Note: the PDK is modified. The flow below ran on IHP SG13G2 with a modified .lib file, in which the cells' delays, pin capacitances and power were randomly rescaled. The results are therefore not those of the original IHP SG13G2. The other PDK files (.lef, .gds, wire RC) are unchanged.

===== src/rtl/result_merge_stage.sv =====
// result_merge_stage
//
// Merges two per-lane result streams into one registered output stream.
// Each lane is buffered in a small FIFO. A round-robin arbiter pops the lane
// FIFO heads into a single output register and tags each beat with its
// source lane. When the lane FIFOs fill up, the resulting backpressure is
// returned upstream as per-lane stalls.
//
// Parameters
//   DATA_W   width of each result beat
//   DEPTH    entries per lane FIFO (power of two, >= 2)
//
// Ports
//   clk                      clock, rising edge
//   reset                    synchronous, active-high reset
//   in_valid_1/2             lane result valid
//   in_data_1/2              lane result data
//   in_flush_1/2             lane flush: empties the lane FIFO and drops the
//                            beat presented this cycle
//   out_stall_1/2            lane backpressure (lane FIFO full)
//   out_valid                merged beat valid
//   out_data                 merged beat data
//   out_src                  merged beat source: 0 = lane 1, 1 = lane 2
//   out_flush                registered OR of the lane flushes
//   in_stall                 downstream backpressure
//
// Build option
//   RESULT_MERGE_BYPASS_EN   when defined, a beat arriving at an empty lane
//                            may go straight into the output register in the
//                            cycle it arrives (latency 1). When undefined,
//                            every beat passes through its lane FIFO
//                            (latency 2).

module result_merge_stage #(
   parameter int DATA_W = 32,
   parameter int DEPTH  = 2
) (
   input  logic              clk,
   input  logic              reset,
   input  logic              in_valid_1,
   input  logic [DATA_W-1:0] in_data_1,
   input  logic              in_flush_1,
   input  logic              in_valid_2,
   input  logic [DATA_W-1:0] in_data_2,
   input  logic              in_flush_2,
   output logic              out_stall_1,
   output logic              out_stall_2,
   output logic              out_valid,
   output logic [DATA_W-1:0] out_data,
   output logic              out_src,
   output logic              out_flush,
   input  logic              in_stall
);

   localparam int AW = (DEPTH > 1) ? $clog2(DEPTH) : 1;
   localparam int CW = AW + 1;
   localparam logic [CW-1:0] FULL_CNT = CW'(DEPTH);

   // Lane 1 FIFO state
   logic [DATA_W-1:0] mem_1 [DEPTH];
   logic [AW-1:0]     wr_ptr_1;
   logic [AW-1:0]     rd_ptr_1;
   logic [CW-1:0]     count_1;

   // Lane 2 FIFO state
   logic [DATA_W-1:0] mem_2 [DEPTH];
   logic [AW-1:0]     wr_ptr_2;
   logic [AW-1:0]     rd_ptr_2;
   logic [CW-1:0]     count_2;

   // Round-robin pointer: 0 prefers lane 1, 1 prefers lane 2
   logic rr;

   logic accept_1, accept_2;
   logic fifo_req_1, fifo_req_2;
   logic byp_req_1, byp_req_2;
   logic req_1, req_2;
   logic load;
   logic grant_1, grant_2;
   logic pop_1, pop_2;
   logic byp_1, byp_2;
   logic push_1, push_2;
   logic [DATA_W-1:0] head_1, head_2;
   logic [DATA_W-1:0] sel_data;
   logic              flush_hits_out;

   // Stall comes from the registered count only, so a full lane does not
   // accept even if its head leaves in the same cycle.
   assign out_stall_1 = (count_1 == FULL_CNT);
   assign out_stall_2 = (count_2 == FULL_CNT);

   assign accept_1 = in_valid_1 && !out_stall_1 && !in_flush_1;
   assign accept_2 = in_valid_2 && !out_stall_2 && !in_flush_2;

   assign fifo_req_1 = (count_1 != '0) && !in_flush_1;
   assign fifo_req_2 = (count_2 != '0) && !in_flush_2;

`ifdef RESULT_MERGE_BYPASS_EN
   // An empty lane can offer its incoming beat directly. A lane with buffered
   // beats only ever offers its FIFO head, which keeps the lane in order.
   assign byp_req_1 = (count_1 == '0) && in_valid_1 && !in_flush_1;
   assign byp_req_2 = (count_2 == '0) && in_valid_2 && !in_flush_2;
`else
   assign byp_req_1 = 1'b0;
   assign byp_req_2 = 1'b0;
`endif

   assign req_1 = fifo_req_1 || byp_req_1;
   assign req_2 = fifo_req_2 || byp_req_2;

   assign load = !out_valid || !in_stall;

   always_comb begin
      grant_1 = 1'b0;
      grant_2 = 1'b0;
      if (load) begin
         if (!rr) begin
            if (req_1)
               grant_1 = 1'b1;
            else if (req_2)
               grant_2 = 1'b1;
         end else begin
            if (req_2)
               grant_2 = 1'b1;
            else if (req_1)
               grant_1 = 1'b1;
         end
      end
   end

   // A granted lane either pops its FIFO head or, when empty, bypasses.
   assign pop_1 = grant_1 && fifo_req_1;
   assign pop_2 = grant_2 && fifo_req_2;
   assign byp_1 = grant_1 && !fifo_req_1;
   assign byp_2 = grant_2 && !fifo_req_2;

   // A bypassed beat is accepted but never written into the FIFO.
   assign push_1 = accept_1 && !byp_1;
   assign push_2 = accept_2 && !byp_2;

   assign head_1 = mem_1[rd_ptr_1];
   assign head_2 = mem_2[rd_ptr_2];

   always_comb begin
      sel_data = head_1;
      if (grant_2)
         sel_data = byp_2 ? in_data_2 : head_2;
      else if (grant_1)
         sel_data = byp_1 ? in_data_1 : head_1;
   end

   // A flush of the lane whose beat sits in the output register kills it,
   // even while downstream is stalling.
   assign flush_hits_out = out_valid &&
                           ((in_flush_1 && !out_src) || (in_flush_2 && out_src));

   // Lane 1 storage (data is not reset; count and pointers qualify it)
   always_ff @(posedge clk) begin
      if (push_1)
         mem_1[wr_ptr_1] <= in_data_1;
   end

   always_ff @(posedge clk) begin
      if (reset) begin
         wr_ptr_1 <= '0;
         rd_ptr_1 <= '0;
         count_1  <= '0;
      end else if (in_flush_1) begin
         wr_ptr_1 <= '0;
         rd_ptr_1 <= '0;
         count_1  <= '0;
      end else begin
         if (push_1)
            wr_ptr_1 <= wr_ptr_1 + AW'(1);
         if (pop_1)
            rd_ptr_1 <= rd_ptr_1 + AW'(1);
         count_1 <= count_1 + CW'(push_1) - CW'(pop_1);
      end
   end

   // Lane 2 storage
   always_ff @(posedge clk) begin
      if (push_2)
         mem_2[wr_ptr_2] <= in_data_2;
   end

   always_ff @(posedge clk) begin
      if (reset) begin
         wr_ptr_2 <= '0;
         rd_ptr_2 <= '0;
         count_2  <= '0;
      end else if (in_flush_2) begin
         wr_ptr_2 <= '0;
         rd_ptr_2 <= '0;
         count_2  <= '0;
      end else begin
         if (push_2)
            wr_ptr_2 <= wr_ptr_2 + AW'(1);
         if (pop_2)
            rd_ptr_2 <= rd_ptr_2 + AW'(1);
         count_2 <= count_2 + CW'(push_2) - CW'(pop_2);
      end
   end

   // Output register, flush forwarding and round-robin pointer
   always_ff @(posedge clk) begin
      if (reset) begin
         out_valid <= 1'b0;
         out_data  <= '0;
         out_src   <= 1'b0;
         out_flush <= 1'b0;
         rr        <= 1'b0;
      end else begin
         out_flush <= in_flush_1 || in_flush_2;
         if (load) begin
            out_valid <= grant_1 || grant_2;
            if (grant_1 || grant_2) begin
               out_data <= sel_data;
               out_src  <= grant_2;
               // the lane not granted becomes preferred
               rr       <= grant_1;
            end
         end else if (flush_hits_out) begin
            out_valid <= 1'b0;
         end
      end
   end

endmodule

===== config.mk =====
export PLATFORM = ihp-sg13g2
export DESIGN_NAME = result_merge_stage
export DESIGN_NICKNAME = d
export VERILOG_FILES = /design/src/rtl/result_merge_stage.sv
export SDC_FILE = /design/constraint.sdc
export NUM_CORES = 1
export LEC_CHECK = 0
export BUFFER_PORTS_ARGS = -buffer_cell sg13g2_buf_2
export CAP_MARGIN = 20
export CORE_ASPECT_RATIO = 0.5
export CORE_UTILIZATION = 55
export DETAILED_ROUTE_END_ITERATION = 6
export LIB_FILES = /design/modified/sg13g2_stdcell_typ_1p20V_25C.lib
export PLACE_DENSITY = 0.89
export SYNTH_ARGS = -nofsm -noshare
export SYNTH_HDL_FRONTEND = slang
export SYNTH_SLANG_ARGS = --single-unit

===== constraint.sdc =====
create_clock -name clk -period 1.76 [get_ports clk]
set_input_delay 0.176 -clock clk [delete_from_list [all_inputs] [get_ports clk]]
set_output_delay 0.176 -clock clk [all_outputs]
set_load 0.01 [all_outputs]

===== ihp-sg13g2_excerpts/config.mk =====
# Excerpt of ihp-sg13g2/config.mk
# A value set with ?= is a default, which the design's own settings replace.
export DONT_USE_CELLS += \
sg13g2_lgcp_1 \
sg13g2_sighold \
sg13g2_slgcp_1 \
sg13g2_dfrbp_2
export IO_PLACER_V ?= Metal2
export IO_PLACER_H ?= Metal3
export CORE_MARGIN ?= 17.5
export PLACE_DENSITY ?= 0.65
export MIN_ROUTING_LAYER    ?= Metal2
export MAX_ROUTING_LAYER    ?= Metal5

===== ihp-sg13g2_excerpts/tech.lef =====
# Excerpt of ihp-sg13g2/lef/sg13g2_tech.lef
LAYER Metal1
  TYPE ROUTING ;
  DIRECTION HORIZONTAL ;
  PITCH 0.42 ;
  WIDTH 0.16 ;
END Metal1
LAYER Metal2
  TYPE ROUTING ;
  DIRECTION VERTICAL ;
  PITCH 0.48 ;
  WIDTH 0.20 ;
END Metal2
LAYER Metal3
  TYPE ROUTING ;
  DIRECTION HORIZONTAL ;
  PITCH 0.42 ;
  WIDTH 0.20 ;
END Metal3
LAYER Metal4
  TYPE ROUTING ;
  DIRECTION VERTICAL ;
  PITCH 0.48 ;
  WIDTH 0.20 ;
END Metal4
LAYER Metal5
  TYPE ROUTING ;
  DIRECTION HORIZONTAL ;
  PITCH 0.42 ;
  WIDTH 0.20 ;
END Metal5
# Excerpt of ihp-sg13g2/lef/sg13g2_stdcell.lef
SITE CoreSite
  CLASS CORE ;
  SIZE 0.48 BY 3.78 ;
END CoreSite

===== ihp-sg13g2_excerpts/setRC.tcl =====
# Excerpt of ihp-sg13g2/setRC.tcl
# kohm/um and pF/um, for estimates until the routed wires are extracted.
set_layer_rc -layer Metal2 -resistance 2.53519E-03 -capacitance 1.69121E-04
set_layer_rc -layer Metal3 -resistance 1.54329E-03 -capacitance 1.82832E-04
set_layer_rc -layer Metal4 -resistance 6.31424E-04 -capacitance 1.66454E-04
set_layer_rc -layer Metal5 -resistance 6.84051E-04 -capacitance 8.57431E-05
set_wire_rc -signal -resistance 2.07259E-03 -capacitance 1.73072E-04
set_wire_rc -clock -resistance 2.48603E-03 -capacitance 1.44812E-04

===== ihp-sg13g2_excerpts/modified/cells.lib =====
/* Modified .lib (not the original IHP SG13G2 values) */
/* Excerpt of the modified library that the flow read. Cells: for some kinds of gate, the type with
   the most instances after synthesis of the first run. It also covers part of the worst setup path
   after synthesis of the first run. Delay tables are given for some arcs of that path, cut to the
   rows and columns near its slews and loads. Where several tables fit an arc's edges, the slowest
   sets its delay; tables that set no delay on this path are left out. Further tables are examples,
   with their first few index points only. Other cells, attributes and tables are omitted. */
/* /design/modified/sg13g2_stdcell_typ_1p20V_25C.lib (modified) */
library (sg13g2_stdcell_typ_1p20V_25C) {
  delay_model : table_lookup;
  capacitive_load_unit (1,pf);
  leakage_power_unit : "1pW";
  time_unit : "1ns";
  voltage_unit : "1V";
  nom_voltage : 1.2;
  power_lut_template (POWER_7x7ds1) {
    variable_1 : input_transition_time;
    variable_2 : total_output_net_capacitance;
  }
  lu_table_template (TIMING_DELAY_7x7ds1) {
    variable_1 : input_net_transition;
    variable_2 : total_output_net_capacitance;
  }
  power_lut_template (passive_POWER_7x1ds1) {
    variable_1 : input_transition_time;
  }
  cell (sg13g2_a22oi_1) {
    area : 10.8486;
    cell_leakage_power : 74.9871;
    pin (Y) {
      direction : "output";
      function : "!((A1*A2)+(B1*B2))";
      max_capacitance : 0.3;
      timing () {
        related_pin : "A1";
        timing_sense : negative_unate;
        timing_type : combinational;
        cell_rise (TIMING_DELAY_7x7ds1) {
          index_1 ("0.0186, 0.0966, 0.174");
          index_2 ("0.001, 0.0234, 0.039");
          values ( \
            "0.0335267, 0.115041, 0.170959", \
            "0.0508574, 0.135691, 0.19184", \
            "0.0611633, 0.152879, 0.209531" \
          );
        }
      }
    }
    pin (A1) {
      direction : "input";
      capacitance : 0.0030105;
    }
    pin (A2) {
      direction : "input";
      capacitance : 0.00300282;
    }
    pin (B1) {
      direction : "input";
      capacitance : 0.00294673;
    }
    pin (B2) {
      direction : "input";
      capacitance : 0.00292493;
    }
  }
  cell (sg13g2_and3_1) {
    area : 12.7008;
    cell_leakage_power : 117.33;
    pin (X) {
      direction : "output";
      function : "(A*B*C)";
      max_capacitance : 0.3;
      timing () {
        related_pin : "A";
        timing_sense : positive_unate;
        timing_type : combinational;
        cell_rise (TIMING_DELAY_7x7ds1) {
          index_1 ("0.0186, 0.0966, 0.174");
          index_2 ("0.001, 0.0234");
          values ( \
            "0.0566373, 0.10427", \
            "0.076671, 0.124625", \
            "0.0912549, 0.140176" \
          );
        }
      }
    }
    pin (A) {
      direction : "input";
      capacitance : 0.00273858;
    }
    pin (B) {
      direction : "input";
      capacitance : 0.00271556;
    }
    pin (C) {
      direction : "input";
      capacitance : 0.00272428;
    }
  }
  cell (sg13g2_buf_1) {
    area : 7.2576;
    cell_leakage_power : 83.8409;
    pin (X) {
      direction : "output";
      function : "A";
      max_capacitance : 0.3;
    }
    pin (A) {
      direction : "input";
      capacitance : 0.00181071;
    }
  }
  cell (sg13g2_buf_4) {
    area : 14.5152;
    pin (X) {
      direction : "output";
      function : "A";
      max_capacitance : 1.2;
      timing () {
        related_pin : "A";
        timing_sense : positive_unate;
        timing_type : combinational;
        cell_rise (TIMING_DELAY_7x7ds1) {
          index_1 ("0.0186, 0.0966, 0.174");
          index_2 ("0.001, 0.0936");
          values ( \
            "0.0651937, 0.134754", \
            "0.103557, 0.174206", \
            "0.130703, 0.203627" \
          );
        }
        cell_fall (TIMING_DELAY_7x7ds1) {
          index_1 ("0.0186, 0.0966");
          index_2 ("0.001, 0.0936");
          values ( \
            "0.057449, 0.116514", \
            "0.0918575, 0.151851" \
          );
        }
      }
    }
    pin (A) {
      direction : "input";
      capacitance : 0.00296172;
    }
  }
  cell (sg13g2_buf_8) {
    area : 23.5872;
    pin (X) {
      direction : "output";
      function : "A";
      max_capacitance : 2.4;
      timing () {
        related_pin : "A";
        timing_sense : positive_unate;
        timing_type : combinational;
        cell_rise (TIMING_DELAY_7x7ds1) {
          index_1 ("0.0186, 0.0966, 0.174");
          index_2 ("0.001, 0.1872, 0.312");
          values ( \
            "0.0514008, 0.118414, 0.158772", \
            "0.0861842, 0.154279, 0.1945", \
            "0.108814, 0.178716, 0.21885" \
          );
        }
      }
    }
    pin (A) {
      direction : "input";
      capacitance : 0.00685262;
    }
  }
  cell (sg13g2_dfrbpq_1) {
    area : 48.9888;
    cell_leakage_power : 449.254;
    pin (Q) {
      direction : "output";
      function : "IQ";
      max_capacitance : 0.3;
      timing () {
        related_pin : "CLK";
        timing_sense : non_unate;
        timing_type : rising_edge;
        cell_rise (TIMING_DELAY_7x7ds1) {
          index_1 ("0.0186, 0.0966, 0.174");
          index_2 ("0.001, 0.0234");
          values ( \
            "0.114108, 0.161736", \
            "0.141535, 0.189582", \
            "0.160273, 0.208232" \
          );
        }
      }
    }
    pin (CLK) {
      direction : "input";
      capacitance : 0.00252041;
      internal_power () {
        rise_power (passive_POWER_7x1ds1) {
          index_1 ("0.0186, 0.0966, 0.174");
          values ( \
            "0.019111, 0.0184427, 0.0184883" \
          );
        }
      }
    }
    pin (D) {
      direction : "input";
      capacitance : 0.00129185;
    }
    pin (RESET_B) {
      direction : "input";
      capacitance : 0.00462886;
    }
    ff (IQ,IQN) {
      clear : "RESET_B'";
      clocked_on : "CLK";
      next_state : "D";
    }
  }
  cell (sg13g2_inv_1) {
    area : 5.4432;
    cell_leakage_power : 35.2818;
    pin (Y) {
      direction : "output";
      function : "!(A)";
      max_capacitance : 0.3;
      timing () {
        related_pin : "A";
        timing_sense : negative_unate;
        timing_type : combinational;
        cell_rise (TIMING_DELAY_7x7ds1) {
          index_1 ("0.0186, 0.0966");
          index_2 ("0.001, 0.0234, 0.039");
          values ( \
            "0.0195365, 0.0806521, 0.12173", \
            "0.0378417, 0.12101, 0.163725" \
          );
        }
      }
    }
    pin (A) {
      direction : "input";
      capacitance : 0.00298215;
    }
  }
  cell (sg13g2_mux2_1) {
    area : 18.144;
    cell_leakage_power : 241.412;
    pin (X) {
      direction : "output";
      function : "(!S*A0)+(S*A1)";
      max_capacitance : 0.3;
      timing () {
        related_pin : "S";
        timing_sense : negative_unate;
        timing_type : combinational;
        when : "(A0 * !A1)";
        cell_fall (TIMING_DELAY_7x7ds1) {
          index_1 ("0.0186, 0.0966");
          index_2 ("0.001, 0.0234, 0.039");
          values ( \
            "0.103955, 0.153513, 0.180608", \
            "0.128994, 0.178498, 0.205684" \
          );
        }
      }
      internal_power () {
        related_pin : "S";
        rise_power (POWER_7x7ds1) {
          index_1 ("0.0186, 0.0966, 0.174");
          index_2 ("0.001, 0.0234, 0.039");
          values ( \
            "0.0138875, 0.0144698, 0.0145119", \
            "0.0137477, 0.0143005, 0.0143898", \
            "0.0137, 0.0141444, 0.0142387" \
          );
        }
      }
    }
    pin (A0) {
      direction : "input";
      capacitance : 0.00244688;
    }
    pin (A1) {
      direction : "input";
      capacitance : 0.00253846;
    }
    pin (S) {
      direction : "input";
      capacitance : 0.00444427;
    }
  }
  cell (sg13g2_nand2b_1) {
    area : 9.072;
    cell_leakage_power : 68.1675;
    pin (Y) {
      direction : "output";
      function : "!(!A_N*B)";
      max_capacitance : 0.3;
      timing () {
        related_pin : "A_N";
        timing_sense : positive_unate;
        timing_type : combinational;
        cell_rise (TIMING_DELAY_7x7ds1) {
          index_1 ("0.0186, 0.0966, 0.174");
          index_2 ("0.001, 0.0234");
          values ( \
            "0.026045, 0.0587815", \
            "0.0427206, 0.0757425", \
            "0.0532375, 0.0865615" \
          );
        }
      }
    }
    pin (A_N) {
      direction : "input";
      capacitance : 0.00224218;
    }
    pin (B) {
      direction : "input";
      capacitance : 0.00302537;
    }
  }
  cell (sg13g2_nor2b_1) {
    area : 9.072;
    cell_leakage_power : 98.9961;
    pin (Y) {
      direction : "output";
      function : "!(A+!B_N)";
      max_capacitance : 0.3;
    }
    pin (A) {
      direction : "input";
      capacitance : 0.00248496;
    }
    pin (B_N) {
      direction : "input";
      capacitance : 0.00192604;
    }
  }
  cell (sg13g2_nor3_1) {
    area : 9.072;
    pin (Y) {
      direction : "output";
      function : "!(A+B+C)";
      max_capacitance : 0.3;
      timing () {
        related_pin : "A";
        timing_sense : negative_unate;
        timing_type : combinational;
        cell_rise (TIMING_DELAY_7x7ds1) {
          index_1 ("0.0186, 0.0966");
          index_2 ("0.001, 0.0234");
          values ( \
            "0.0560396, 0.201189", \
            "0.0747082, 0.221178" \
          );
        }
      }
    }
    pin (A) {
      direction : "input";
      capacitance : 0.00255933;
    }
    pin (B) {
      direction : "input";
      capacitance : 0.00256892;
    }
    pin (C) {
      direction : "input";
      capacitance : 0.00246395;
    }
  }
  cell (sg13g2_o21ai_1) {
    area : 9.072;
    cell_leakage_power : 105.111;
    pin (Y) {
      direction : "output";
      function : "!((A1+A2)*B1)";
      max_capacitance : 0.3;
      timing () {
        related_pin : "A1";
        timing_sense : negative_unate;
        timing_type : combinational;
        cell_rise (TIMING_DELAY_7x7ds1) {
          index_1 ("0.0186, 0.0966");
          index_2 ("0.001, 0.0234, 0.039");
          values ( \
            "0.0367628, 0.122995, 0.182041", \
            "0.0524416, 0.140818, 0.20002" \
          );
        }
      }
      internal_power () {
        related_pin : "B1";
        rise_power (POWER_7x7ds1) {
          index_1 ("0.0186, 0.0966, 0.174");
          index_2 ("0.001, 0.0234, 0.039");
          values ( \
            "0.00220946, 0.00287948, 0.00286953", \
            "0.00200937, 0.00257155, 0.00262239", \
            "0.00220282, 0.00238282, 0.00256072" \
          );
        }
      }
    }
    pin (A1) {
      direction : "input";
      capacitance : 0.003911;
    }
    pin (A2) {
      direction : "input";
      capacitance : 0.0038751;
    }
    pin (B1) {
      direction : "input";
      capacitance : 0.00372317;
    }
  }
  cell (sg13g2_or2_1) {
    area : 9.072;
    cell_leakage_power : 64.3412;
    pin (X) {
      direction : "output";
      function : "(A+B)";
      max_capacitance : 0.3;
      timing () {
        related_pin : "A";
        timing_sense : positive_unate;
        timing_type : combinational;
        cell_rise (TIMING_DELAY_7x7ds1) {
          index_1 ("0.0186, 0.0966");
          index_2 ("0.001, 0.0234, 0.039");
          values ( \
            "0.045657, 0.0990962, 0.134277", \
            "0.0757596, 0.129623, 0.164846" \
          );
        }
      }
    }
    pin (A) {
      direction : "input";
      capacitance : 0.00237;
    }
    pin (B) {
      direction : "input";
      capacitance : 0.00220524;
    }
  }
  cell (sg13g2_tiehi) {
    area : 7.2576;
    cell_leakage_power : 55.1628;
    pin (L_HI) {
      direction : "output";
      function : "1";
    }
  }
  cell (sg13g2_xnor2_1) {
    area : 14.5152;
    cell_leakage_power : 89.5928;
    pin (Y) {
      direction : "output";
      function : "!(A^B)";
      max_capacitance : 0.3;
      timing () {
        related_pin : "A";
        timing_sense : non_unate;
        timing_type : combinational;
        cell_rise (TIMING_DELAY_7x7ds1) {
          index_1 ("0.0186, 0.0966");
          index_2 ("0.001, 0.0234, 0.039");
          values ( \
            "0.0342695, 0.117441, 0.174099", \
            "0.0516208, 0.137707, 0.194594" \
          );
        }
      }
    }
    pin (A) {
      direction : "input";
      capacitance : 0.00444121;
    }
    pin (B) {
      direction : "input";
      capacitance : 0.00401976;
    }
  }
}

(results with the modified .lib)
# Yosys cells after proc, flatten, opt, wreduce, memory -nomap -nowiden
# Memories as Yosys holds them, arrays and structs flattened. A register that Yosys moved wholly into a read port is not among the register bits.
# Index checks and enable logic that the tools add are counted.
[classes]
multipliers = 0
reduce_logical = 36
shift = 0
div = 0
n_bitwise = 0
muxes = 22
magnitude_cmp = 0
addsub = 8
n_eq_ne = 2
[ops]
columns = ["cell", "count"]
rows = [
  ["32-bit 2-to-1 mux", 4],
  ["1-bit 2-to-1 mux", 18],
  ["1-bit logical AND", 15],
  ["1-bit zero test", 11],
  ["2-bit nonzero test", 3],
  ["1-bit adder, second input constant", 4],
  ["2-bit by 1-bit adder with 2-bit output", 2],
  ["2-bit equality test, second input constant", 2],
  ["1-bit logical OR", 4],
  ["2-bit OR reduction", 2],
  ["2-bit by 1-bit subtractor with 2-bit output", 2],
  ["2-bit AND reduction", 1],
]
[word_totals]
n_memories = 2
ramBits = 128
mem_bits_ro = 0
latch_bits = 0
ff_bits = 44
wordCells = 81
[memory_table]
columns = ["name", "depth", "word_bits", "rd", "rd_ports_with_merged_regs", "write_ports", "line_no", "text"]
rows = [
  ["mem_1", 2, 32, 1, 1, 1, "60", "logic [DATA_W-1:0] mem_1 [DEPTH];"],
  ["mem_2", 2, 32, 1, 1, 1, "66", "logic [DATA_W-1:0] mem_2 [DEPTH];"],
]

# Longest topological paths before layout
# Gate-level depths: netlist of the first run.
[depth]
word_depth = 11
depth_mapped = 8

# Worst setup path before layout of the first run
# Ideal clock, no wire load.
[synth_timing]
path_type = "input -> register"
from = "input in_flush_1"
to = "memory mem_1[0][10]"
required_ns = 1.673
setup_slack_ns = 0.991
cell_stages = 6
path_buffers = 3
arrival_ns = 0.682
cell_sequence = "buf_4 -> nor3_1 -> nor2b_1 -> buf_4 -> buf_8 -> mux2_1"
[synth_between]
elab_chain_cells = 11
[synth_rtl]
columns = ["element", "line_no", "text"]
rows = [
  ["start: declaration", "42", "input logic in_flush_1,"],
  ["1-bit zero test (*)", "92, 95", ""],
  ["1-bit logical AND", "95", "assign fifo_req_1 = (count_1 != '0) && !in_flush_1;"],
  ["1-bit 2-to-1 mux", "118, 125", ""],
  ["1-bit 2-to-1 mux", "123", "if (req_2)"],
  ["1-bit 2-to-1 mux", "117", "if (!rr) begin"],
  ["1-bit 2-to-1 mux", "116", "if (load) begin"],
  ["1-bit logical AND", "134", "assign byp_1 = grant_1 && !fifo_req_1;"],
  ["1-bit zero test", "138", "assign push_1 = accept_1 && !byp_1;"],
  ["1-bit logical AND (*)", "138", ""],
  ["1-bit 2-to-1 mux (*)", "159", "if (push_1)"],
  ["1-bit 2-to-1 mux (not written as such) (*)", "160", "mem_1[wr_ptr_1] <= in_data_1;"],
  ["end: declaration", "60", ""],
]
# Mark *: on every way between the ends. The rest lies on a longest branch, timed or not.

# Worst setup path in the final report of the first run
[layout_timing]
from = "register count_1[1]"
to = "memory mem_1[0][16]"
[layout_between]
elab_chain_cells = 11
[layout_rtl]
columns = ["element", "line_no", "text"]
rows = [
  ["start: declaration", "63", "logic [CW-1:0] count_1;"],
  ["start signal: assignment", "177", "count_1 <= count_1 + CW'(push_1) - CW'(pop_1);"],
  ["2-bit nonzero test", "95", ""],
  ["1-bit logical AND", "95", ""],
  ["1-bit 2-to-1 mux", "118, 125", ""],
  ["1-bit 2-to-1 mux", "123", ""],
  ["1-bit 2-to-1 mux", "117", ""],
  ["1-bit 2-to-1 mux", "116", ""],
  ["1-bit logical AND", "134", ""],
  ["1-bit zero test", "138", ""],
  ["1-bit logical AND (*)", "138", ""],
  ["1-bit 2-to-1 mux (*)", "159", ""],
  ["1-bit 2-to-1 mux (not written as such) (*)", "160", ""],
]
# Marked as above.

# Cells and area after synthesis of the first run, for the excerpt's cell types
[synth_cell_usage]
columns = ["cell", "count", "area_um2"]
rows = [
  ["mux2_1", 194, 3519.9],
  ["dfrbpq_1", 174, 8524.1],
  ["o21ai_1", 71, 644.1],
  ["nor2b_1", 35, 317.5],
  ["a22oi_1", 34, 368.9],
  ["buf_1", 18, 130.6],
  ["buf_8", 12, 283.0],
  ["buf_4", 12, 174.2],
  ["inv_1", 10, 54.4],
  ["nand2b_1", 5, 45.4],
  ["or2_1", 5, 45.4],
  ["nor3_1", 4, 36.3],
  ["xnor2_1", 2, 29.0],
  ["and3_1", 1, 12.7],
  ["tiehi", 1, 7.3],
  ["other types (13)", 53, 591.5],
  ["total", 631, 14784.3],
]

# Slew, load and delay along the worst setup path after synthesis of the first run
# Ideal clock, no wire load.
[synth_path_start]
path_type = "input -> register"
input_arrival_ns = 0.1760
[synth_path_arcs]
columns = ["cell", "arc", "edge_in_out", "input_slew_ns", "load_cap_pF", "arc_delay_ns"]
rows = [
  ["buf_4", "A -> X", "fall -> fall", 0.0000, 0.0180, 0.0601],
  ["nor3_1", "A -> Y", "fall -> rise", 0.0260, 0.0050, 0.0840],
  ["nor2b_1", "B_N -> Y", "rise -> rise", 0.0764, 0.0031, 0.0796],
  ["buf_4", "A -> X", "rise -> rise", 0.0339, 0.0299, 0.0945],
  ["buf_8", "A -> X", "rise -> rise", 0.0433, 0.0448, 0.0783],
  ["mux2_1", "S -> X", "rise -> fall", 0.0336, 0.0013, 0.1094],
]
[synth_capture]
arrival_ns = 0.6819
required_ns = 1.6733
setup_slack_ns = 0.9915

(results with the modified .lib)
==> results of run 1 <==
cell families after synthesis:
group	share of synthesized area, %
xor gates and xnor gates	0.196
muxes	23.8
other	0.0491
DFF	57.7
AOI/OAI and AO/OA	8.08
and+or+nand+nor	4.33
buffers and inverters	5.88
sequential cells by signal, summed over array words and instances, names as in the netlist, named ones only:
name / cells
mem_1: 64
wr_ptr_2: 1
count_1: 2
count_2: 2
rr: 1
rd_ptr_1: 1
mem_2: 64
out_data: 32
out_src: 1
rd_ptr_2: 1
wr_ptr_1: 1
out_flush: 1
out_valid: 1
metal layers:
layer,track usage [%],wire [µm],part of all wire (%),vias to the layer above
Metal1,-,-,-,2953
Metal3,14.0,11900,40,198
Metal4,0.147,1180,3.9,2
Metal2,25.6,16700,56,2791
Metal5,0,29,0.097,-
power breakdown:
group / switching (µW) / internal (µW) / total (µW)
sequential: 250 / 10800 / 11000
combinational: 382 / 859 / 1240
clock: 1190 / 3800 / 4990
total: 1820 / 15400 / 17200
through the flow:
step	hold WS (ns)	util, %	setup WS [ns]	instance area (µm²)
final	0.0278	70.6	0.531	18500
after global routing	0.000731	70.6	0.436	18500
after CTS	0.000544	69.7	0.533	18300
after detailed placement	0.199	63.6	0.468	16700
after global placement	0.198	63.6	0.517	16700
after floorplan	0.191	-	0.991	16000
area by class of cell:
cell class	count	area, µm²	area share (%)
Clock inverter	14	76.2	0.412
Tie cell	174	1260	6.82
Clock buffer	49	1500	8.13
Inverter	10	54.4	0.294
Timing Repair Buffer	187	1700	9.20
Multi-Input combinational cell	391	5390	29.1
Sequential cell	174	8520	46.0
worst max-delay path by stage:
stage | startpoint | slack, ns | cells past startpoint | end
floorplan | in_flush_1 | 0.99 | 6 | mem_1[0][10]$_DFFE_PP_
global placement | in_valid_1 | 0.52 | 7 | mem_1[0][14]$_DFFE_PP_
CTS | count_1[1]$_SDFF_PP0_ | 0.53 | 6 | mem_1[0][20]$_DFFE_PP_
finish | count_1[1]$_SDFF_PP0_ | 0.53 | 6 | mem_1[0][16]$_DFFE_PP_
detailed placement | in_valid_1 | 0.47 | 7 | mem_1[0][18]$_DFFE_PP_
global route | count_1[1]$_SDFF_PP0_ | 0.44 | 6 | mem_1[0][20]$_DFFE_PP_
cell usage in the layout, fill, tap and decap left out, drive strengths merged:
cell type    synthesis  final
nand3                1      1
dlygate4sd3          0     15
buf                 55    221
a21oi               14     14
mux2               194    194
o21ai               71     71
nor2b               36     36
nand3b               1      1
tiehi                1    174
nand4                1      1
dfrbpq             174    174
inv                 10     24
and3                 1      1
xnor2                2      2
a21o                 2      2
a221oi               2      2
a22oi               34     34
or2                  5      5
nand2                4      4
or3                  1      1
nor3                 4      4
nand2b               5      5
and2                 1      1
nor2                12     12
critical path, stage by stage, from the launching register on:
cell      delay, ns
dfrbpq_1       0.14
nor2b_2        0.08
nor3_1         0.13
nor2b_1        0.14
buf_1          0.23
buf_1          0.26
mux2_1         0.16
==> flow_summary.yaml, run 1 <==
final_layout:
  drive_gt1_share_pct: 16.6
  num_antenna_cells: 0
  fin_cells: 999
  area_growth_syn_to_layout_pct: 25.2
  nNetsFinal: 1058
  fillers: 1036
setup_path:
  r2r_slack_ns: 0.53
  worstSetupEndpointType: "flip-flop"
  worstSetupStartpointType: "flip-flop"
  worstReg2RegStart: "count_1[1]$_SDFF_PP0_"
  reg2regPathDepth: 6
  critical_path_class: "reg -> reg"
  worstPathArrival_ns: 1.45
  required_ns: 1.98
  path_max_fanout: 8
  reg2reg_to: "mem_1[0][16]$_DFFE_PP_"
floorplan:
  io_pins: 108
  tapCellCount: 0
  core_um2: 26200
  start_util_pct: 56.4
  rows: 30
  die-area_um2: 40300
  die_w_um: 267
  die_h_um: 151
yosys:
  ys_ff_latch: 174
  ys_dominant_reg_cell: "dfrbpq_1"
  synth_top_area_share_pct: 57.7
  yosys.area.top_type: "dfrbpq_1"
  synthCells: 631
  ys_seq_area_share_pct: 57.7
  synth_area_um2: 14800
  yosysMostFrequentCell: "mux2_1"
  synth_cell_types: 28
  synthTopCellsByArea: "dfrbpq_1 (58%), mux2_1 (24%), o21ai_1 (4.4%), a22oi_1 (2.5%), nor2b_1 (2.1%)"
  synth_common_cells: "mux2_1 (194), dfrbpq_1 (174), o21ai_1 (71)"
  avgSynthCellArea_um2: 23.4
  ys.warnings.count: 1
worst_hold_path:
  hp-class: "in -> reg"
  hold_path_end: "mem_2[1][6]$_DFFE_PP_"
  whs_path_depth: 2
  hold_path.startpoint: "in_data_2[6]"
global_routing:
  grt_first_pass_wirelength_um: 43900
  grt_max_degree: 17
  grt_usage_pct: 9.52
  grt_pass1_vias: 6042
  antenna_found_initial: 0
  gr-total-overflow: 0
pwr:
  power.density_nw_per_um2: 931
  power_leakage_uw: 0.587
  power_uw: 17200
  vdd_ir_drop_max_mv: 12.3
timing:
  timing.final.hold_violations: 0
  rsz0062_at_grt: "false"
  slew_headroom_pct: 80.0
  fin_crit_ns: 1.23
  finalMaxSlewViolations: 0
  period_share_pct: 69.8
  fin_skew_ns: 0.00532
  tightest_slew_ns: 0.502
  setup_viol: 0
  fmax_ghz: 0.814
  fin_tns_setup_ns: 0
  drv_fanout: 1
drt:
  drtIter0Drc: 455
  drtPass1Iterations: 5
  drt-total-wl_um: 29800
  remaining_drc_errors: 0
  wl_per_cell_um: 29.8
  via_per_inst: 5.95
  vias: 5944
  final_antenna_net_count: 0
clocking:
  cts_resized: 0
  clk_latency_ns: 0.31
  cts_tree: "done"
  cts_setup_buffers: 0
  cts-root-buf: "buf_8"
  cts_buffers: 49
  cts.sinks: 174
  htreeDepth: 5
  clkSlewWorstSetupHoldPaths_ns: 0.02
  ctsHoldBuffers: 2
  clock_path_buffers: 3
placement:
  dp_hpwl_um: 21300
  io_buffers: 107
  dp.cells: 921
  gp_congestion: 0.476
run_status:
  violations: "max-fanout violations"
  status: "complete, but fails checks"
job:
  maxCapViolations: 0
Power figures use the tool's default switching activity.
==> run 2, diff against run 1 <==
- clock period: 1.76 -> 1.2 ns (I/O delays scaled with it)
(results with the modified .lib)
==> flow_summary.yaml, run 2 (synthesis results as in run 1) <==
drt:
  drt-total-wl_um: 36600
  via_per_inst: 6.49
  vias: 6923
  wl_per_cell_um: 34.4
  final_antenna_net_count: 0
  remaining_drc_errors: 0
  drtIter0Drc: 624
  drtPass1Iterations: 4
timing:
  fin_crit_ns: 1.12
  slew_headroom_pct: 89.7
  tightest_slew_ns: 0.258
  timing.final.hold_violations: 0
  fin_tns_setup_ns: 0
  setup_viol: 0
  fmax_ghz: 0.894
  finalMaxSlewViolations: 0
  rsz0062_at_grt: "false"
  drv_fanout: 1
  fin_skew_ns: 0.00615
  hold_ws_ns: 0.0302
  period_share_pct: 93.2
floorplan:
  tapCellCount: 0
  die-area_um2: 40300
  die_w_um: 267
  core_um2: 26200
  start_util_pct: 56.4
  rows: 30
  die_h_um: 151
  io_pins: 108
final_layout:
  multi_input_area_um2: 5390
  num_antenna_cells: 0
  ff_latch_area_um2: 8520
  fillers: 902
  most-common-layout-cells: "mux2_1 (194), dfrbpq_1 (174), tiehi (174), buf_2 (116)"
  top_regs: "mem_1 (64), mem_2 (64), out_data (32)"
  nNetsFinal: 1125
  drive_gt1_share_pct: 15.7
  final_common_cell: "mux2_1"
  area_growth_syn_to_layout_pct: 31.7
  fin_util_pct: 74.2
setup_path:
  required_ns: 1.43
  worstReg2RegStart: "count_1[1]$_SDFF_PP0_"
  worstPathArrival_ns: 1.35
  cp_common_cell: "buf_2"
  crit_start: "in_valid_1"
  path_max_fanout: 7
  r2r_slack_ns: 0.11
  reg2regPathDepth: 6
  critical_path.cell_chain: "dlygate4sd3_1 -> buf_2 -> inv_1 -> nor3_1 -> nor2b_2 -> buf_2 -> buf_1 -> mux2_1"
  worstSetupEndpointType: "flip-flop"
  reg2reg_to: "out_data[10]$_SDFFE_PP0P_"
  setup.worst_path.end: "mem_1[0][28]$_DFFE_PP_"
  cp_slowest_cell: "dlygate4sd3_1"
  critical_path_class: "in -> reg"
  slowest_delay_ns: 0.32
  worstSetupStartpointType: "input port"
pwr:
  power_leakage_uw: 0.556
  power_uw: 25700
  vdd_ir_drop_max_mv: 14.5
  power.density_nw_per_um2: 1320
worst_hold_path:
  hp-class: "in -> reg"
  hold_path.startpoint: "in_flush_2"
global_routing:
  antenna_found_initial: 0
  gr-total-overflow: 0
  grt_first_pass_wirelength_um: 54600
  grt_usage_pct: 12.1
  grt_max_degree: 17
  grt_pass1_vias: 6904
clocking:
  clk_latency_ns: 0.31
  htreeDepth: 5
  cts_tree: "done"
  cts_buffers: 49
  clkSlewWorstSetupHoldPaths_ns: 0.03
  cts_setup_buffers: 0
  cts-root-buf: "buf_8"
  clock_path_buffers: 3
  cts.sinks: 174
placement:
  io_buffers: 107
  dp_hpwl_um: 21400
  gp_congestion: 0.481
run_status:
  status: "complete, but fails checks"
  violations: "max-fanout violations"
job:
  maxCapViolations: 0
run 2: how the worst min path moves through the flow:
stage	to	cells after the start
CTS	out_flush$_SDFF_PP0_	3
finish	out_flush$_SDFF_PP0_	3
global route	out_src$_SDFFE_PP0P_	3
global placement	rd_ptr_1$_SDFFE_PP0P_	2
detailed placement	rd_ptr_1$_SDFFE_PP0P_	2
floorplan	rr$_SDFFE_PP0P_	2
run 2: area by class of cell:
cell class	instances	share of cell area [%]
clock inverter	14	0.391
sequential	174	43.8
timing repair buffer	254	13.7
inverter	10	0.280
clock buffer	49	7.72
multi-input combinational	391	27.7
tie	174	6.49
run 2: timing repair:
item | 4_1_cts | 5_1_grt
gates resized for setup | 0 | 1
endpoints found under the setup margin | 0 | 16
hold buffers | 67 | 0
endpoints found under the hold margin | 131 | 0
run 2: critical path: cells and delay by family:
family | cells | cell delay [ns]
buffers and inverters | 5 | 0.78
AND/OR/NAND/NOR | 2 | 0.31
multiplexers | 1 | 0.14
run 2: per-stage QoR:
stage               setup slack, ns  std cells  area, µm²
global route                 0.0224       1066      19500
global placement              0.185        936      16800
CTS                          0.0559       1066      19500
finish                       0.0820       1066      19500
detailed placement            0.160        936      16800
floorplan                     0.451        804      16000
run 2: routing by layer:
metal / wire length [µm] / global-route usage (%) / up-vias
Metal5: 96 / 0.0506 / -
Metal2: 19000 / 32.8 / 3366
Metal3: 14200 / 16.3 / 460
Metal1: - / - / 3086
Metal4: 3340 / 1.74 / 11
run 2: where the power goes:
part	internal [µW]	switching, µW
logic	1400	658
clock network	5580	1880
registers	15800	420
==> run 3, diff against run 2 <==
- CORE_ASPECT_RATIO: 0.5 -> default
- CTS_CLUSTER_DIAMETER: default -> 120
(results with the modified .lib)
==> flow_summary.yaml, run 3 (synthesis results as in run 1) <==
run_status:
  status: "complete, but fails checks"
  violations: "max-fanout violations"
setup_path:
  critical_path_class: "reg -> reg"
  worstSetupStartpointType: "flip-flop"
  path_max_fanout: 7
  critical_path.cell_chain: "or2_1 -> a221oi_1 -> buf_1 -> buf_1 -> a22oi_1 -> o21ai_1"
  worstSetupEndpointType: "flip-flop"
  cp_slowest_cell: "buf_1"
  slowest_delay_ns: 0.20
  required_ns: 1.42
  worstPathArrival_ns: 1.28
  cp_common_cell: "buf_1"
clocking:
  cts_tree: "done"
  clock_path_buffers: 3
  clkSlewWorstSetupHoldPaths_ns: 0.03
  htreeDepth: 5
  cts_buffers: 49
  clk_latency_ns: 0.31
  cts-root-buf: "buf_8"
  cts.sinks: 174
global_routing:
  antenna_found_initial: 0
  grt_max_degree: 17
  grt_pass1_vias: 6255
  grt_first_pass_wirelength_um: 45300
  grt_usage_pct: 10.2
  gr-total-overflow: 0
pwr:
  vdd_ir_drop_max_mv: 23.0
  power.density_nw_per_um2: 1310
  power_leakage_uw: 0.555
timing:
  rsz0062_at_grt: "false"
  slew_headroom_pct: 89.6
  drv_fanout: 1
  fin_skew_ns: 0.00893
  timing.final.hold_violations: 0
  fin_tns_setup_ns: 0
  finalMaxSlewViolations: 0
  fin_crit_ns: 1.06
  period_share_pct: 88.7
  hold_ws_ns: 0.0203
  fmax_ghz: 0.940
  setup_viol: 0
  tightest_slew_ns: 0.260
drt:
  wl_metal2_um: 16600
  routed-wl-metal3_um: 11800
  wl_metal4_um: 1410
  drtPass1Iterations: 5
  wl_per_cell_um: 28.2
  remaining_drc_errors: 0
  drtIter0Drc: 411
  via_per_inst: 5.70
  vias: 6027
  drt-total-wl_um: 29800
  final_antenna_net_count: 0
placement:
  gp_congestion: 0.488
  io_buffers: 107
  dp_hpwl_um: 20800
final_layout:
  nNetsFinal: 1116
  final_common_cell: "mux2_1"
  ff_latch_area_um2: 8520
  drive_gt1_share_pct: 16.4
  most-common-layout-cells: "mux2_1 (194), dfrbpq_1 (174), tiehi (174), buf_2 (122), o21ai_1 (71)"
  multi_input_area_um2: 5390
  fillers: 1064
  area_growth_syn_to_layout_pct: 31.3
  num_antenna_cells: 0
  top_regs: "mem_1 (64), mem_2 (64), out_data (32)"
floorplan:
  tapCellCount: 0
  io_pins: 108
  rows: 43
  die-area_um2: 39600
  die_w_um: 199
  start_util_pct: 55.6
  die_h_um: 199
  core_um2: 26600
job:
  maxCapViolations: 0
worst_hold_path:
  hp-class: "in -> reg"
[run 3: cell types whose count changed in the layout (fill, tap and decap cells not counted), sizes merged]
cell | previous run | this run
dlygate4sd3 | 67 | 66
buf | 236 | 228
[run 3: routing by layer]
| metal | vias up | part of all wire, % | track usage (%) |
|---|---|---|---|
| Metal2 | 2726 | 56 | 27.1 |
| Metal3 | 231 | 39 | 14.6 |
| Metal5 | - | 0.10 | 0 |
| Metal4 | 10 | 4.7 | 0.548 |
| Metal1 | 3060 | - | - |
[run 3: stage by stage]
step	total power (µW)	instances	util, %	cell area, µm²	setup slack (ns)
3_5_place_dp	17900	928	62.9	16700	0.0821
4_1_cts	25300	1057	72.9	19400	0.0694
3_3_place_gp	17800	928	62.9	16700	0.109
5_1_grt	25800	1057	73.0	19400	0.0625
2_1_floorplan	17500	804	-	16000	0.451
6_report	25400	1057	73.0	19400	0.136
[run 3: area by class of cell]
class	count	share of cell area, %
Inverter	10	0.280
Sequential cell	174	43.9
Clock inverter	14	0.393
Multi-Input combinational cell	391	27.8
Timing Repair Buffer	245	13.4
Tie cell	174	6.51
Clock buffer	49	7.75
[run 3: critical path: cells and delay by family, from the launching register on]
family	cells	cell delay [ns]
buf+inv	2	0.39
flops	1	0.16
compound gates	3	0.28
simple gates	1	0.14
[run 3: path summary, 6_finish.rpt]
kind / from / to / slack [ns] / depth (start not counted)
max reg2reg: count_2[0]$_SDFF_PP0_ / out_data[31]$_SDFFE_PP0P_ / 0.14 / 6
min: in_flush_1 / out_flush$_SDFF_PP0_ / 0.02 / 3
min reg2reg: rd_ptr_1$_SDFFE_PP0P_ / flip-flop / 0.21 / 2
max: count_2[0]$_SDFF_PP0_ / out_data[31]$_SDFFE_PP0P_ / 0.14 / 6
[run 3: report_power, final]
| group | switching [µW] | internal (µW) |
|---|---|---|
| logic | 552 | 1390 |
| registers | 348 | 15800 |
| clock network | 1730 | 5570 |
| total | 2630 | 22700 |
[run 3: what timing repair did]
action	CTS	global route
endpoints found under the hold margin	132	0
endpoints found under the setup margin	0	19
setup buffers	0	0
hold buffers	66	0
gates resized for setup	0	1
